===== src/rtl/riscv_mem_seq.sv =====
// riscv_mem_seq: shares one byte-wide synchronous RAM port between the
// instruction-fetch requester (I) and the load/store requester (D).
// Each granted access is split into 1, 2 or 4 byte beats. Read bytes are
// assembled little-endian into a word response.
module riscv_mem_seq #(
  parameter int XLEN       = 32,
  parameter int MEM_ADDR_W = 7
) (
  input  logic                  clk,
  input  logic                  rst,
  input  logic                  i_req_valid,
  output logic                  i_req_ready,
  input  logic [XLEN-1:0]       i_req_addr,
  output logic                  i_rsp_valid,
  output logic [XLEN-1:0]       i_rsp_data,
  input  logic                  d_req_valid,
  output logic                  d_req_ready,
  input  logic [XLEN-1:0]       d_req_addr,
  input  logic                  d_req_we,
  input  logic [1:0]            d_req_size,
  input  logic [XLEN-1:0]       d_req_wdata,
  output logic                  d_rsp_valid,
  output logic [XLEN-1:0]       d_rsp_data,
  output logic [MEM_ADDR_W-1:0] mem_addr,
  output logic                  mem_re,
  output logic                  mem_we,
  output logic [7:0]            mem_wdata,
  input  logic [7:0]            mem_rdata,
  output logic                  busy
);

  // Access size encodings (RISC-V funct3 style); anything else means a word.
  localparam logic [1:0] MASK_B = 2'b00;
  localparam logic [1:0] MASK_H = 2'b01;
  localparam logic [1:0] MASK_X = 2'b10;

  typedef enum logic [1:0] {
    S_IDLE  = 2'd0,
    S_BEAT  = 2'd1,
    S_DRAIN = 2'd2,
    S_RESP  = 2'd3
  } state_t;

  // Extract byte idx of a word.
  function automatic logic [7:0] get_byte(input logic [XLEN-1:0] word, input logic [1:0] idx);
    return word[{idx, 3'b000} +: 8];
  endfunction

  // Replace byte idx of a word.
  function automatic logic [XLEN-1:0] put_byte(input logic [XLEN-1:0] word, input logic [1:0] idx,
                                               input logic [7:0] b);
    logic [XLEN-1:0] w;
    w = word;
    w[{idx, 3'b000} +: 8] = b;
    return w;
  endfunction

  state_t                state_q, state_d;
  logic                  prio_q, prio_d;        // 1: D holds priority, 0: I holds it
  logic                  owner_q, owner_d;      // 1: D owns the access, 0: I owns it
  logic                  we_q, we_d;
  logic [1:0]            last_q, last_d;        // index of the final beat (N-1)
  logic [1:0]            cnt_q, cnt_d;          // current beat index
  logic [MEM_ADDR_W-1:0] base_q, base_d;
  logic [XLEN-1:0]       wdata_q, wdata_d;
  logic [XLEN-1:0]       asm_q, asm_d;          // read-byte assembly register
  logic [MEM_ADDR_W-1:0] mem_addr_q, mem_addr_d;
  logic                  mem_re_q, mem_re_d;
  logic                  mem_we_q, mem_we_d;
  logic [7:0]            mem_wdata_q, mem_wdata_d;
  logic                  i_rsp_valid_q, i_rsp_valid_d;
  logic [XLEN-1:0]       i_rsp_data_q, i_rsp_data_d;
  logic                  d_rsp_valid_q, d_rsp_valid_d;
  logic [XLEN-1:0]       d_rsp_data_q, d_rsp_data_d;

  logic                  grant_i_s, grant_d_s;
  logic [1:0]            req_last_s;
  logic [MEM_ADDR_W-1:0] req_base_s;
  logic                  req_we_s;
  logic [XLEN-1:0]       req_wdata_s;
  logic [1:0]            next_cnt_s;
  logic [XLEN-1:0]       final_s;
  logic                  unused_addr_s;

  // Upper address bits are deliberately ignored.
  assign unused_addr_s = ^{i_req_addr[XLEN-1:MEM_ADDR_W], d_req_addr[XLEN-1:MEM_ADDR_W]};

  // Round-robin arbitration and decode of the winning request.
  always_comb begin
    grant_d_s   = 1'b0;
    grant_i_s   = 1'b0;
    req_last_s  = 2'd3;
    req_base_s  = i_req_addr[MEM_ADDR_W-1:0];
    req_we_s    = 1'b0;
    req_wdata_s = {XLEN{1'b0}};
    if ((state_q == S_IDLE) && !rst) begin
      grant_d_s = d_req_valid && (!i_req_valid || prio_q);
      grant_i_s = i_req_valid && !grant_d_s;
    end else begin
      grant_d_s = 1'b0;
      grant_i_s = 1'b0;
    end
    if (grant_d_s) begin
      req_base_s  = d_req_addr[MEM_ADDR_W-1:0];
      req_we_s    = d_req_we;
      req_wdata_s = d_req_wdata;
      case (d_req_size)
        MASK_B:  req_last_s = 2'd0;
        MASK_H:  req_last_s = 2'd1;
        MASK_X:  req_last_s = 2'd3;
        default: req_last_s = 2'd3;
      endcase
    end else begin
      req_base_s  = i_req_addr[MEM_ADDR_W-1:0];
      req_we_s    = 1'b0;
      req_wdata_s = {XLEN{1'b0}};
      req_last_s  = 2'd3;
    end
  end

  // Next-state and registered-output computation for the beat sequencer.
  always_comb begin
    state_d       = state_q;
    prio_d        = prio_q;
    owner_d       = owner_q;
    we_d          = we_q;
    last_d        = last_q;
    cnt_d         = cnt_q;
    base_d        = base_q;
    wdata_d       = wdata_q;
    asm_d         = asm_q;
    mem_addr_d    = {MEM_ADDR_W{1'b0}};
    mem_re_d      = 1'b0;
    mem_we_d      = 1'b0;
    mem_wdata_d   = 8'd0;
    i_rsp_valid_d = 1'b0;
    i_rsp_data_d  = i_rsp_data_q;
    d_rsp_valid_d = 1'b0;
    d_rsp_data_d  = d_rsp_data_q;
    next_cnt_s    = cnt_q + 2'd1;
    final_s       = {XLEN{1'b0}};
    case (state_q)
      S_IDLE: begin
        if (grant_d_s || grant_i_s) begin
          state_d     = S_BEAT;
          prio_d      = !grant_d_s;
          owner_d     = grant_d_s;
          we_d        = req_we_s;
          last_d      = req_last_s;
          cnt_d       = 2'd0;
          base_d      = req_base_s;
          wdata_d     = req_wdata_s;
          asm_d       = {XLEN{1'b0}};
          // Beat 0 strobes are registered here so they appear in the first beat cycle.
          mem_addr_d  = req_base_s;
          mem_we_d    = req_we_s;
          mem_re_d    = !req_we_s;
          mem_wdata_d = req_we_s ? req_wdata_s[7:0] : 8'd0;
        end else begin
          state_d = S_IDLE;
        end
      end
      S_BEAT: begin
        // Read data of the previous beat arrives now.
        if ((cnt_q != 2'd0) && !we_q) begin
          asm_d = put_byte(asm_q, cnt_q - 2'd1, mem_rdata);
        end else begin
          asm_d = asm_q;
        end
        if (cnt_q == last_q) begin
          state_d = S_DRAIN;
        end else begin
          cnt_d       = next_cnt_s;
          mem_addr_d  = base_q + {{(MEM_ADDR_W-2){1'b0}}, next_cnt_s};
          mem_we_d    = we_q;
          mem_re_d    = !we_q;
          mem_wdata_d = we_q ? get_byte(wdata_q, next_cnt_s) : 8'd0;
        end
      end
      S_DRAIN: begin
        if (we_q) begin
          final_s = {XLEN{1'b0}};
        end else begin
          final_s = put_byte(asm_q, last_q, mem_rdata);
        end
        asm_d   = final_s;
        state_d = S_RESP;
        if (owner_q) begin
          d_rsp_valid_d = 1'b1;
          d_rsp_data_d  = final_s;
        end else begin
          i_rsp_valid_d = 1'b1;
          i_rsp_data_d  = final_s;
        end
      end
      S_RESP: begin
        state_d = S_IDLE;
      end
      default: begin
        state_d = S_IDLE;
      end
    endcase
  end

  // State and output registers; reset clears everything and gives D priority.
  always_ff @(posedge clk or posedge rst) begin
    if (rst) begin
      state_q       <= S_IDLE;
      prio_q        <= 1'b1;
      owner_q       <= 1'b0;
      we_q          <= 1'b0;
      last_q        <= 2'd0;
      cnt_q         <= 2'd0;
      base_q        <= {MEM_ADDR_W{1'b0}};
      wdata_q       <= {XLEN{1'b0}};
      asm_q         <= {XLEN{1'b0}};
      mem_addr_q    <= {MEM_ADDR_W{1'b0}};
      mem_re_q      <= 1'b0;
      mem_we_q      <= 1'b0;
      mem_wdata_q   <= 8'd0;
      i_rsp_valid_q <= 1'b0;
      i_rsp_data_q  <= {XLEN{1'b0}};
      d_rsp_valid_q <= 1'b0;
      d_rsp_data_q  <= {XLEN{1'b0}};
    end else begin
      state_q       <= state_d;
      prio_q        <= prio_d;
      owner_q       <= owner_d;
      we_q          <= we_d;
      last_q        <= last_d;
      cnt_q         <= cnt_d;
      base_q        <= base_d;
      wdata_q       <= wdata_d;
      asm_q         <= asm_d;
      mem_addr_q    <= mem_addr_d;
      mem_re_q      <= mem_re_d;
      mem_we_q      <= mem_we_d;
      mem_wdata_q   <= mem_wdata_d;
      i_rsp_valid_q <= i_rsp_valid_d;
      i_rsp_data_q  <= i_rsp_data_d;
      d_rsp_valid_q <= d_rsp_valid_d;
      d_rsp_data_q  <= d_rsp_data_d;
    end
  end

  assign i_req_ready = grant_i_s;
  assign d_req_ready = grant_d_s;
  assign i_rsp_valid = i_rsp_valid_q;
  assign i_rsp_data  = i_rsp_data_q;
  assign d_rsp_valid = d_rsp_valid_q;
  assign d_rsp_data  = d_rsp_data_q;
  assign mem_addr    = mem_addr_q;
  assign mem_re      = mem_re_q;
  assign mem_we      = mem_we_q;
  assign mem_wdata   = mem_wdata_q;
  assign busy        = (state_q != S_IDLE);

endmodule


===== config.mk =====
export PLATFORM = asap7
export DESIGN_NAME = riscv_mem_seq
export DESIGN_NICKNAME = d
export VERILOG_FILES = /design/src/rtl/riscv_mem_seq.sv
export SDC_FILE = /design/constraint.sdc
export NUM_CORES = 1
export LEC_CHECK = 0
export BUFFER_PORTS_ARGS = -buffer_cell BUFx2_ASAP7_75t_R
export CORE_ASPECT_RATIO = 1.2
export CORE_UTILIZATION = 60
export CORNER = TC
export CTS_BUF_LIST = BUFx4_ASAP7_75t_R BUFx8_ASAP7_75t_R BUFx16f_ASAP7_75t_R
export DETAILED_ROUTE_END_ITERATION = 16
export PLACE_DENSITY = 0.95
export SLEW_MARGIN = 20
export SYNTH_ARGS = -nofsm -noshare
export SYNTH_HDL_FRONTEND = slang
export SYNTH_SLANG_ARGS = --single-unit

===== constraint.sdc =====
# times in ps, capacitances in fF
create_clock -name clk -period 1670 [get_ports clk]
set_clock_uncertainty 20 [all_clocks]
set_input_delay 334 -clock clk [delete_from_list [all_inputs] [get_ports clk]]
set_output_delay 334 -clock clk [all_outputs]
set_load 2 [all_outputs]

==> summary.md, run 1 <==
| Metric | Value |
|---|---|
| Internal cell power | 347 uW |
| Share of cells above drive strength 1 | 27.6% |
| Fmax | around 1100 MHz |
| Crit path kind | primary input to output port |
| Global Route Usage Sum | 11.2% |
| Gate Count Post-Synth | 837 |
| Post-CTS resize count | 0 |
| Final hold vios | 0 |
| CTS tree | done |
| Top cell by count, worst path | BUFx2 |
| Filler cells | between 900 and 1,000 |
| Flops & latches, synth | 163 |
| Peak VDD IR | 1.39 mV |
| Leak pwr | 0.103 uW |
| Area of the die | ~260 um2 |
| # rows | 57 |
| Initial core utilization | just over 60% |
| Final Max Slew Viols | 0 |
| Cell Pwr Density | 3880 nW/um2 |
| Hold buffer count at CTS | 0 |
| Hold endpoint | prio_q |
| Sequential power share | 34.3% |
| R2R cell count | 5 |
| Total number of vias | 8,656 |
| ANT nets after route | 0 |
| Synthesized area | 120 um2 |
| Kind of end point of the critical path | output port |
| GR Overflow Total | 0 |
| Routability cong. | 0.554 |
| Root buf cell | BUFx4 |
| Drt pass-1 iters | 4 |
| Unrepaired setup endpoints after global routing | false |
| Clock transition at the registers of the reported paths | roughly 16 ps |
| Setup TNS | 0 ps |
| Logic pwr share | around 43% |
| Yosys cell types | 33 |
| Worst-path cell chain | BUFx2 -> NOR2x2 -> NAND3x2 -> INVx5 -> BUFx2 |
| Hold Crit Class | flop to flop |
| Final HPWL DP | 1630 um |
| Worst reg-to-reg setup slack | approximately 1200 ps |
| Most frequent cells in the layout | 163 x DFFASRHQNx1, 163 x TIEHIx1, 160 x INVx1 |
| First-pass GRT wire length | 3840 um |
| Io pins | 197 |
| Non-Filler Instances | 1,243 |
| Worst Path Required | 1316 ps |
| Final Net Count | 1,227 |
| CORE AREA | 198 um2 |
| Placement-stage cell area | 137 um2 |
| Post-Route WL | 2380 um |
| Die Height | between 15 and 20 um |
| Residual DRC count | 0 |
| CTS buffer count | 17 |
| Hold path startpoint | prio_q |
| Yosys warns | 1 |
| Switching Power | around 220 uW |
| Placed Instances | 1,209 |
| PnR Total Power | roughly 560 uW |
| Crit path max fanout | 53 |
| Die width | 14.9 um |
| Net Sw Frac | between 30% and 40% |
| Final period util | 52.4% |
| Post-CTS Setup Bufs | 0 |
| Average size of a mapped cell | 0.144 um2 |
| Hold Path Cell Cnt | 1 |
| Tmin final | ~880 ps |
| CTS sink cnt | 163 |
| Clk network pwr share | 22.7% |
| Startpoint types | primary input |
| DR iter-0 viols | approximately 310 |
| Max clock buf depth | 2 |
| N_diodes | 0 |
| Max Cap Viol | 0 |
| H-Tree Depth | 4 |
| Setup ws final | a little under 800 ps |
| Cell area after layout | 145 um2 |
| Worst skew pair latency | 108 ps |
| Arrival @ worst endpoint | 521 ps |
| CP max stage cell | BUFx2 |
| Area Overhead vs Synth | 20.6% |
| RR Startpoint | state_q[1] |
| Crit path largest cell delay | 43 ps |
| Worst reg2reg endpoint | i_rsp_data[0] |
| Per-cell routed wire length | approximately 1.9 um |
| Status | finished clean |
| Number of global-route vias before repair | a little under 8,000 |
| Endpoints failing setup | 0 |
| Input/output buffers | 146 |
| Pre-CTS setup slack | 805 ps |
| Largest net degree at the start of global routing | 100 |
| Seq/Total Area, Yosys | 51.4% |
| Routed vias/inst | 6.96 |
| Worst Max-Slew Pin Slew | approximately 260 ps |
| Relative slew slack | between 10% and 20% |
-- per-stage QoR --
| step | hold WS, ps | util, % |
|---|---|---|
| after floorplan | 39.0 | - |
| after global placement | 43.9 | 69.3 |
| after detailed placement | 44.5 | 69.5 |
| after CTS | 44.6 | 73.1 |
| after global routing | 48.0 | 73.2 |
| final | 45.6 | 73.2 |
-- worst max-delay path: cells and delay by family --
family	cells	cell delay (ps)
buffers and inverters	3	105
and+or+nand+nor	2	59
-- final cells by class --
type,count,area [um2],area share [%]
Sequential cell,163,61.8,42.7
Tie cell,163,7.13,4.92
Inverter,162,7.19,4.96
Tap cell,114,3.32,2.29
Clock buffer,17,5.23,3.61
Multi-Input combinational cell,452,46.4,32.0
Timing Repair Buffer,157,11.8,8.17
Clock inverter,15,1.94,1.34
-- sequential cells by signal, indices dropped and copies added, names as in the netlist, 2 cells and up --
name / flops
base_q: 7
state_q: 2
mem_addr: 7
cnt_q: 2
last_q: 2
asm_q: 32
d_rsp_data: 32
i_rsp_data: 32
mem_wdata: 8
wdata_q: 32
-- per-layer routing --
layer | wire (um) | part of all wire, % | up-vias | global-route usage [%]
M7 | 0 | 0 | - | 0
M6 | 0 | 0 | 0 | 0
M5 | 77 | 3.2 | 0 | 3.17
M4 | 309 | 13 | 99 | 3.34
M3 | 1250 | 53 | 742 | 23.8
M2 | 739 | 31 | 4630 | 24.7
M1 | - | - | 3185 | -
-- power by group through the flow --
stage	clock network, uW	registers (uW)	logic (uW)
floorplan	0	188	206
global placement	0	198	228
detailed placement	0	197	237
CTS	128	195	238
global route	132	195	253
finish	128	193	242
-- kinds of logic after synthesis --
group | Yosys count | share of synthesized area [%]
buffers and inverters | 221 | 9.91
AO/OA/AOI/OAI | 281 | 25.5
XOR/XNOR | 5 | 0.667
AND/OR/NAND/NOR | 166 | 12.5
flip-flops | 163 | 51.4
other | 1 | 0.0364
-- cells in the mapped netlist (all sizes together) --
library cell	number	area (um2)
TIEHI	1	0.0437
INV	162	7.14
BUF	59	4.77
XNOR2	2	0.321
AND2	19	1.66
NOR2	79	6.97
OR3	3	0.262
AO32	46	5.37
AOI22	1	0.146
AND3	23	2.01
OR4	3	0.306
AO21	102	8.95
AND4	2	0.204
AO22	58	8.08
OR5	1	0.117
NAND3	1	0.292
OA21	40	4.08
NOR3	1	0.160
XOR2	3	0.481
OAI21	4	0.467
OA211	18	2.10
DFFASRHQN	163	61.8
AOI21	12	1.40
NAND2	32	2.86
OR2	2	0.175
-- how the worst max path moves through the flow --
stage / cells after the start / startpoint / slack (ps) / endpoint
finish: 5 / rst / 795 / d_req_ready
global placement: 5 / rst / 807 / d_req_ready
detailed placement: 5 / rst / 805 / d_req_ready
floorplan: 1 / rst / 696 / prio_q
global route: 5 / rst / 793 / d_req_ready
CTS: 5 / rst / 805 / d_req_ready
(Power assumes the default switching activity.)
==> inputs of run 2 (changes only) <==
- CORE_UTILIZATION: 60 -> 51
- PLACE_DENSITY: 0.95 -> 0.88
- clock period: 1670 -> 800 ps (I/O delays scaled with it)
==> run 2 against run 1 <==
Final area rose by 0.23%. Clock power rose by 110%. Power rose by 110%. Critical path type is now flop to output port.
==> summary.md, run 2 (same netlist as run 1, synthesis figures left out) <==
| Metric | Value |
|---|---|
| Status | finished clean |
| Worst-path cell chain | NAND2x2 -> NOR2x2 -> NAND3x2 -> INVx5 -> BUFx2 |
| Io pins | 197 (unchanged) |
| Setup TNS | 0 ps (unchanged) |
| Kind of end point of the critical path | output port |
| Clk network pwr share | 22.8% (about the same) |
| CTS buffer count | 17 (unchanged) |
| Logic pwr share | 42.4% (-0.6 points) |
| Endpoints failing setup | 0 (unchanged) |
| Worst reg2reg endpoint | d_rsp_data[3] |
| Hold Crit Class | flop to flop |
| Initial core utilization | 52.4% (-8.4 points) |
| Die width | 16.0 um (+7.3%) |
| Max Cap Viol | 0 (unchanged) |
| H-Tree Depth | 4 (unchanged) |
| Post-CTS Setup Bufs | 0 (unchanged) |
| Worst Path Required | 620 ps (-696 ps) |
| Cell Pwr Density | 8080 nW/um2 (+110%) |
| Worst reg-to-reg setup slack | 295 ps (-886 ps) |
| Core Util, Final | 63.3% (-10 points) |
| Area of the die | 301 um2 (+15%) |
| Input/output buffers | 146 (unchanged) |
| GR Overflow Total | 0 (unchanged) |
| CP max stage cell | DFFASRHQNx1 |
| Die Height | 18.8 um (+7.5%) |
| Tmin final | approximately 580 ps |
| Routability cong. | 0.543 (-2.1%) |
| CORE AREA | 229 um2 (+16%) |
| ANT nets after route | 0 (unchanged) |
| Startpoint types | flop |
| RR Startpoint | state_q[1] |
| Peak VDD IR | 2.69 mV (+94%) |
| # rows | 61 (+7.0%) |
| Filler cells | 1,110 (+20%) |
| Most frequent cells in the layout | 163 x DFFASRHQNx1, 163 x TIEHIx1, 160 x INVx1 |
| Root buf cell | BUFx4 |
| Final Max Slew Viols | 0 (unchanged) |
| Net Sw Frac | 37.9% (-0.46 points) |
| Total number of vias | 8,533 (-1.4%) |
| Internal cell power | 728 uW (+110%) |
| Final Net Count | 1,227 (unchanged) |
| Hold endpoint | prio_q |
| CTS tree | done |
| Highest metal layer with signal wires | M5 |
| Critical path's top delay family | simple AND/OR/NAND/NOR gates |
| Fmax | 1730 MHz |
| Drt pass-1 iters | 4 (unchanged) |
| DR iter-0 viols | 262 (-15%) |
| Final period util | 72.1% |
| Final HPWL DP | 1660 um (+2.2%) |
| CTS sink cnt | 163 (unchanged) |
| R2R cell count | 5 (unchanged) |
| Clock transition at the registers of the reported paths | 15 ps (about the same) |
| Hold Worst Slack | 43.9 ps (-1.66 ps) |
| Area Overhead vs Synth | 20.8% |
| Final hold vios | 0 (unchanged) |
| Hold buffer count at CTS | 0 (unchanged) |
| Post-CTS resize count | 0 (unchanged) |
| Crit path largest cell delay | 89 ps (+46 ps) |
| Hold Path Cell Cnt | 1 (unchanged) |
| Relative slew slack | 21.4% (+3.3 points) |
| Worst skew pair latency | 111 ps (+3 ps) |
| Post-Route WL | 2400 um (+1.1%) |
| Crit path buffers/inverters | 2 (-1) |
| Wire length on M4 | 290 um (-6.1%) |
| Area of the multi-input gates | 46.4 um2 (unchanged) |
| Largest net degree at the start of global routing | 88 (-12%) |
| Arrival @ worst endpoint | 397 ps (-124 ps) |
| N_diodes | 0 (unchanged) |
| Sequential power share | 34.8% (+0.5 points) |
| Max clock buf depth | 2 (unchanged) |
| Residual DRC count | 0 (unchanged) |
| Unrepaired setup endpoints after global routing | false |
| Number of global-route vias before repair | 7,782 (-0.090%) |
| Hold path startpoint | prio_q |
| Leak pwr | 0.103 uW (+0.26%) |
| Share of cells above drive strength 1 | 27.6% (unchanged) |
| Wl on M2 | 800 um (+8.3%) |
| Per-cell routed wire length | 1.92 um (+0.41%) |
| Switching Power | 445 uW (+110%) |
| First-pass GRT wire length | 3910 um (+1.9%) |
| Global Route Usage Sum | 9.79% (-1.4 points) |
| Routed vias/inst | 6.82 (-2.1%) |
| WL M3 | 1240 um (-0.80%) |
| Crit path max fanout | 53 (unchanged) |
| Storage cell area | 61.8 um2 (unchanged) |
| Worst Max-Slew Pin Slew | 251 ps (-10.5 ps) |
| Crit path kind | flop to output port |
-- run 2: changes by cell type in the layout (fill, tap and decap cells not counted) --
cell,change
BUFx8,+2
INVx2,+2
INVx5,-2
BUFx3,-1
BUFx6f,+1
INVx3,-1
INVx8,-1
-- run 2: worst max path at each step --
stage,startpoint,endpoint,slack [ps],depth (start not counted)
finish,state_q[1],d_req_ready,223,5
global route,state_q[1],d_req_ready,219,5
CTS,state_q[1],d_req_ready,229,5
detailed placement,rst,d_req_ready,281,5
global placement,rst,d_req_ready,282,5
floorplan,rst,prio_q,0.4,1
-- run 2: layer usage --
layer	track usage (%)	vias to the layer above
M1	-	3185
M2	22.3	4614
M3	20.1	643
M4	3.23	91
M5	2.48	0
M6	0	0
M7	0	-
-- run 2: layout make-up --
| type | count | share of cell area (%) |
|---|---|---|
| repair buffers | 157 | 8.19 |
| tie cells | 163 | 4.91 |
| inverters | 162 | 4.95 |
| clock buffers | 19 | 3.85 |
| well taps | 122 | 2.45 |
| multi-input cells | 452 | 32.0 |
| flip-flops and latches | 163 | 42.6 |
| clock inverters | 13 | 1.12 |
-- run 2: power by group through the flow --
stage | logic [uW] | clock network [uW] | registers (uW)
3_3_place_gp | 479 | 0 | 416
4_1_cts | 497 | 271 | 408
3_5_place_dp | 494 | 0 | 412
2_1_floorplan | 430 | 0 | 393
6_report | 497 | 268 | 408
5_1_grt | 523 | 279 | 414
-- run 2: through the flow --
step | area (um2) | worst slack [ps] | instances | power, uW
after floorplan | 127 | 0.362 | 999 | 824
after global placement | 138 | 282 | 1217 | 895
after detailed placement | 138 | 281 | 1219 | 907
after CTS | 145 | 229 | 1251 | 1180
after global routing | 145 | 219 | 1251 | 1220
final | 145 | 223 | 1251 | 1170
-- run 2: worst register-to-register path, delay by kind of cell (launching register included) --
| kind | cells | stage delay [ps] |
|---|---|---|
| buffers and inverters | 2 | 183 |
| AOI/OAI and AO/OA | 1 | 25 |
| and+or+nand+nor | 2 | 174 |
| DFF | 1 | 89 |
